## src/rtl/pc_fetch_seq_if.sv

```systemverilog
// Fetch-sequencer bus: instruction-memory handshake, decode-side outputs and branch feedback.
// The master side is the fetch sequencer; the slave side is memory, decode and the branch unit.
interface pc_fetch_seq_if #(
  parameter int unsigned ADDR_W  = 8,
  parameter int unsigned INSTR_W = 16
);
  logic               stall;
  logic               brnch_take;
  logic               brnch_rel;
  logic [ADDR_W-1:0]  brnch_tgt;
  logic               imem_req;
  logic [ADDR_W-1:0]  imem_addr;
  logic               imem_rdy;
  logic [INSTR_W-1:0] imem_data;
  logic [INSTR_W-1:0] instr_out;
  logic               instr_vld;
  logic [ADDR_W-1:0]  pc_out;
  logic               flush;

  modport master (
    input  stall, brnch_take, brnch_rel, brnch_tgt, imem_rdy, imem_data,
    output imem_req, imem_addr, instr_out, instr_vld, pc_out, flush
  );

  modport slave (
    output stall, brnch_take, brnch_rel, brnch_tgt, imem_rdy, imem_data,
    input  imem_req, imem_addr, instr_out, instr_vld, pc_out, flush
  );
endinterface

```

## src/rtl/pc_fetch_seq.sv

```systemverilog
// Program counter and instruction-fetch sequencer: requests instructions from ROM, presents
// them to decode with their address, and redirects the PC on taken branches.
module pc_fetch_seq #(
  parameter int unsigned      ADDR_W   = 8,
  parameter int unsigned      INSTR_W  = 16,
  parameter logic [ADDR_W-1:0] RESET_PC = '0
) (
  input logic            clk,
  input logic            rst_n,
  pc_fetch_seq_if.master bus
);

  typedef enum logic [1:0] {StIdle, StReq, StValid} state_e;

  state_e             state_q;
  logic [ADDR_W-1:0]  pc_q;
  logic               req_q;
  logic [ADDR_W-1:0]  addr_q;
  logic [INSTR_W-1:0] instr_q;
  logic               vld_q;
  logic [ADDR_W-1:0]  pc_out_q;
  logic               flush_q;

  logic [ADDR_W-1:0]  seq_pc;
  logic [ADDR_W-1:0]  br_pc;
  logic [ADDR_W-1:0]  next_pc;

  // Modulo-2^ADDR_W adds; a relative offset of all-ones-ish values wraps as a negative step.
  always_comb begin
    seq_pc  = pc_out_q + ADDR_W'(1);
    br_pc   = bus.brnch_rel ? (pc_out_q + bus.brnch_tgt) : bus.brnch_tgt;
    next_pc = bus.brnch_take ? br_pc : seq_pc;
  end

  always_ff @(posedge clk or negedge rst_n) begin
    if (!rst_n) begin
      state_q  <= StIdle;
      pc_q     <= RESET_PC;
      req_q    <= 1'b0;
      addr_q   <= '0;
      instr_q  <= '0;
      vld_q    <= 1'b0;
      pc_out_q <= '0;
      flush_q  <= 1'b0;
    end else begin
      unique case (state_q)
        StIdle: begin
          req_q   <= 1'b1;
          addr_q  <= pc_q;
          state_q <= StReq;
        end
        StReq: begin
          flush_q <= 1'b0;
          if (bus.imem_rdy) begin
            instr_q  <= bus.imem_data;
            pc_out_q <= pc_q;
            vld_q    <= 1'b1;
            req_q    <= 1'b0;
            state_q  <= StValid;
          end
        end
        StValid: begin
          // Stall beats a taken branch; the branch unit holds take until stall drops.
          if (!bus.stall) begin
            pc_q    <= next_pc;
            addr_q  <= next_pc;
            req_q   <= 1'b1;
            vld_q   <= 1'b0;
            flush_q <= bus.brnch_take;
            state_q <= StReq;
          end
        end
        default: begin
          state_q <= StIdle;
        end
      endcase
    end
  end

  assign bus.imem_req  = req_q;
  assign bus.imem_addr = addr_q;
  assign bus.instr_out = instr_q;
  assign bus.instr_vld = vld_q;
  assign bus.pc_out    = pc_out_q;
  assign bus.flush     = flush_q;

endmodule

```

## src/flat_wrapper.sv

```systemverilog
// flat-port wrapper written by rule: the top's interface ports become plain ports
module pc_fetch_seq_flat 
#(
  parameter int unsigned      ADDR_W   = 8,
  parameter int unsigned      INSTR_W  = 16,
  parameter logic [ADDR_W-1:0] RESET_PC = '0
)
  (clk, rst_n, bus_stall, bus_brnch_take, bus_brnch_rel, bus_brnch_tgt, bus_imem_rdy, bus_imem_data, bus_imem_req, bus_imem_addr, bus_instr_out, bus_instr_vld, bus_pc_out, bus_flush);
  pc_fetch_seq_if #(.ADDR_W(ADDR_W), .INSTR_W(INSTR_W)) bus_i ();
  input logic clk;
  input logic rst_n;
  input wire logic [$bits(bus_i.stall)-1:0] bus_stall;
  input wire logic [$bits(bus_i.brnch_take)-1:0] bus_brnch_take;
  input wire logic [$bits(bus_i.brnch_rel)-1:0] bus_brnch_rel;
  input wire logic [$bits(bus_i.brnch_tgt)-1:0] bus_brnch_tgt;
  input wire logic [$bits(bus_i.imem_rdy)-1:0] bus_imem_rdy;
  input wire logic [$bits(bus_i.imem_data)-1:0] bus_imem_data;
  output wire logic [$bits(bus_i.imem_req)-1:0] bus_imem_req;
  output wire logic [$bits(bus_i.imem_addr)-1:0] bus_imem_addr;
  output wire logic [$bits(bus_i.instr_out)-1:0] bus_instr_out;
  output wire logic [$bits(bus_i.instr_vld)-1:0] bus_instr_vld;
  output wire logic [$bits(bus_i.pc_out)-1:0] bus_pc_out;
  output wire logic [$bits(bus_i.flush)-1:0] bus_flush;
  assign bus_i.stall = bus_stall;
  assign bus_i.brnch_take = bus_brnch_take;
  assign bus_i.brnch_rel = bus_brnch_rel;
  assign bus_i.brnch_tgt = bus_brnch_tgt;
  assign bus_i.imem_rdy = bus_imem_rdy;
  assign bus_i.imem_data = bus_imem_data;
  assign bus_imem_req = bus_i.imem_req;
  assign bus_imem_addr = bus_i.imem_addr;
  assign bus_instr_out = bus_i.instr_out;
  assign bus_instr_vld = bus_i.instr_vld;
  assign bus_pc_out = bus_i.pc_out;
  assign bus_flush = bus_i.flush;
  pc_fetch_seq #(.ADDR_W(ADDR_W), .INSTR_W(INSTR_W), .RESET_PC(RESET_PC)) u_core (.clk(clk), .rst_n(rst_n), .bus(bus_i));
endmodule
```

## config.mk

```make
export PLATFORM = ihp-sg13g2
export DESIGN_NAME = pc_fetch_seq_flat
export DESIGN_NICKNAME = d
export VERILOG_FILES = /design/src/rtl/pc_fetch_seq_if.sv /design/src/rtl/pc_fetch_seq.sv /design/src/flat_wrapper.sv
export SDC_FILE = /design/constraint.sdc
export NUM_CORES = 1
export LEC_CHECK = 0
export BUFFER_PORTS_ARGS = -buffer_cell sg13g2_buf_4
export CORE_MARGIN = 22
export CORE_UTILIZATION = 35
export CTS_CLUSTER_SIZE = 5
export DETAILED_ROUTE_END_ITERATION = 6
export HOLD_SLACK_MARGIN = 0.15
export MAX_ROUTING_LAYER = Metal4
export PLACE_DENSITY = 0.64
export SETUP_SLACK_MARGIN = 0.5
export SLEW_MARGIN = 40
export SYNTH_ARGS = -nofsm -noshare
export SYNTH_HDL_FRONTEND = slang
export SYNTH_SLANG_ARGS = --single-unit
export TNS_END_PERCENT = 5
```

## constraint.sdc

```tcl
create_clock -name clk -period 1.7 [get_ports clk]
set_input_delay 0 -clock clk [delete_from_list [all_inputs] [get_ports clk]]
set_output_delay 0 -clock clk [all_outputs]
set_load 0.03 [all_outputs]
```

==> impl_metrics.json <==
{
  "die-area_um2": 24140,
  "synthDistinctLibCells": 28,
  "grtUsageTotal": 0.07997,
  "antenna_found_initial": 0,
  "outcome": "complete, no violations",
  "grt_max_degree": 9,
  "core_area_um2": 12150,
  "fillers": 697,
  "area_growth_pct": 38.84,
  "nNetsFinal": 395,
  "wl_um": 10000,
  "crit_slowest_cell": "dfrbpq_2",
  "critPathMaxFanout": 4,
  "synth-seq-cells": 45,
  "skew_ns": 0.01058,
  "wl_metal2_um": 5982,
  "die_x_um": 155.4,
  "fin_crit_ns": 1.439,
  "ys.warnings.count": 1,
  "clk_pin_slew_worst_paths_ns": 0.05,
  "cts_buffers": 9,
  "viasPerCell": 5.949,
  "cts_buffer_depth": 2,
  "clock_latency_ns": 0.24,
  "leakage_nw": 428.3,
  "cp.arrival_ns": 1.54,
  "tightest_slew_ns": 0.4312,
  "drv_slew": 0,
  "ios": 65,
  "dpl.hpwl_um": 7368,
  "timing.final.crit_share": 0.8467,
  "cts_max_level": 3,
  "worstSetupPathType": "reg2reg",
  "drc": 0,
  "die_h_um": 155.4,
  "peakVddDrop_v": 0.01186,
  "rows": 29,
  "cp_top_family": "compound AO/OA/AOI/OAI gates",
  "gr-total-overflow": 0,
  "root_buffer": "buf_4",
  "critPathLaunchType": "register",
  "synth_cells": 245,
  "diodes": 0,
  "wl_per_cell_um": 27.03,
  "drv_cap": 0,
  "finalSetupTns_ns": 0,
  "path_cells": "and3_1 -> a221oi_1 -> a21oi_2 -> buf_1 -> a21oi_2 -> a221oi_1 -> nor4_2 -> mux2_1 -> a221oi_1",
  "hold_path_class": "in2reg",
  "rsz0062_at_grt": "true",
  "max_stage_delay_ns": 0.20,
  "grt_pass1_wl_um": 15380,
  "n_tap_cell": 0,
  "drive_gt1_frac": 0.2541,
  "synth.net_count": 275,
  "route.vias.total": 2201,
  "port_buffers": 64,
  "syn_avg_cell_area_um2": 17.71,
  "cp_num_buf_inv": 1,
  "required_ns": 1.80,
  "grt_pass1_vias": 2241,
  "dr_wl_metal4_um": 99,
  "cts_tree": "built",
  "p_per_area_nw_per_um2": 807.6,
  "endpoint_kind": "register",
  "cp_common_cell": "a221oi_1",
  "relSlewSlack": 0.8280,
  "routed-wl-metal3_um": 3919,
  "place.gp.congestion": 0.6280,
  "syn_area_um2": 4340,
  "fanout_violations": 0,
  "setup_viol_count_final": 0,
  "utilization": 0.4957,
  "hold_viol": 0,
  "cts.sinks": 45,
  "synth-seq-area-share": 0.5080,
  "start_util": 0.3571,
  "timing.fmax_ghz": 0.6947,
  "final_antenna_net_count": 0,
  "drt_iter0_drc": 105,
  "firstDrtPassIters": 4
}
-- state kept, by name (all words and copies together), names as in the netlist --
name and cells:
u_core.bus.instr_out 16, u_core.bus.imem_addr 8, u_core.bus.pc_out 8, u_core.pc_q 8, u_core.state_q 2, u_core.bus.flush 1
u_core.bus.imem_req 1, u_core.bus.instr_vld 1
-- cell type report --
cell class / count / area [um^2] / share of cell area
clock buffer: 13 / 159.7 / 0.02650
multi-input combinational: 175 / 1978 / 0.3282
sequential: 45 / 2212 / 0.3671
timing repair buffer: 119 / 1579 / 0.2620
inverter: 15 / 81.65 / 0.01355
clock inverter: 3 / 16.33 / 0.002710
-- cells in the final DEF, fill, tap and decap left out, drive strengths merged --
cell type and n:
a22oi 12, a21o 4, buf 106, a221oi 8, o21ai 30, nand3b 1
and4 2, a21oi 12, dfrbpq 45, and3 2, nor4 1, nand3 6
xnor2 12, or2 4, nor2 15, nor2b 2, nand2 25, inv 18
and2 5, nor3 5, xor2 2, nand2b 1, mux2 26, dlygate4sd3 26
-- report_power, final --
| group | switching (W) | internal, W |
|---|---|---|
| registers | 0.000250 | 0.00211 |
| clock network | 0.000251 | 0.000226 |
| logic | 0.00105 | 0.000978 |
| total | 0.00155 | 0.00332 |
-- kinds of logic after synthesis --
kind of cell	count (synthesis)	share of synthesized area
AOI/OAI and AO/OA	66	0.1575
xor gates and xnor gates	14	0.04683
buffers and inverters	25	0.04139
DFF	45	0.5080
muxes	26	0.1087
and+or+nand+nor	69	0.1376
-- tightest hold or removal path: stages --
cell and delay [ns]:
buf_4 0.08, nand2_1 0.04, xnor2_1 0.06, a21oi_1 0.13
o21ai_1 0.07
-- metal layers --
metal / GRT usage / share of wire / vias to the layer above
Metal5: - / 0 / -
Metal1: - / - / 1159
Metal3: 0.07912 / 0.39 / 34
Metal2: 0.1610 / 0.60 / 1008
Metal4: 0 / 0.0099 / 0
-- path summary, 6_finish.rpt --
kind                                       from                       to  slack (ns)  cells past startpoint
max in group asynchronous                 rst_n  u_core.bus.instr_out[1]        0.82                      4
min in group asynchronous                 rst_n  u_core.bus.instr_out[5]        0.34                      2
min reg2reg                      u_core.pc_q[6]     u_core.bus.pc_out[6]        0.30                      2
max reg2reg                u_core.bus.pc_out[0]  u_core.bus.imem_addr[7]        0.26                      9
min                               bus_brnch_rel           u_core.pc_q[4]        0.18                      5
max                        u_core.bus.pc_out[0]  u_core.bus.imem_addr[7]        0.26                      9
-- synthesized netlist by cell type --
library cell / count / area (um^2)
and3_1: 2 / 25.40
o21ai_1: 30 / 272.2
buf_8: 1 / 23.59
or2_1: 1 / 9.072
buf_2: 1 / 9.072
mux2_1: 26 / 471.7
buf_4: 1 / 14.52
xor2_1: 2 / 29.03
inv_1: 15 / 81.65
nand3_1: 6 / 54.43
nand3b_1: 1 / 12.70
dfrbpq_1: 45 / 2204
a21oi_2: 1 / 14.52
buf_1: 7 / 50.80
a21o_1: 4 / 50.80
or2_2: 3 / 32.66
a221oi_1: 8 / 116.1
and2_1: 5 / 45.36
nand2_1: 25 / 181.4
a21oi_1: 11 / 99.79
nand2b_1: 1 / 9.072
nor3_1: 5 / 45.36
xnor2_1: 12 / 174.2
a22oi_1: 12 / 130.2
and4_2: 2 / 32.66
nor4_2: 1 / 21.77
nor2b_1: 2 / 18.14
nor2_1: 15 / 108.9
-- timing repair --
action                     CTS  global route
setup endpoints to repair   16            35
setup buffers                7             2
gates cloned                 0             0
gates resized for setup      2             4
hold buffers                26             0
pin swaps                    8             4
hold endpoints to repair    38             0
-- per-stage QoR --
step	hold slack (ns)	instance area (um^2)	power (W)	instances	worst slack [ns]
final	0.1808	6026	0.004866	370	0.2605
after global routing	0.1885	6026	0.005121	370	0.1805
after CTS	0.1763	5991	0.004885	368	0.2705
after detailed placement	0.1775	5329	0.004314	319	0.1499
after global placement	0.1763	5329	0.004280	319	0.2613
after floorplan	0.08363	4364	0.003542	245	0.2820
Note: power is estimated with default switching activity, not from simulation.
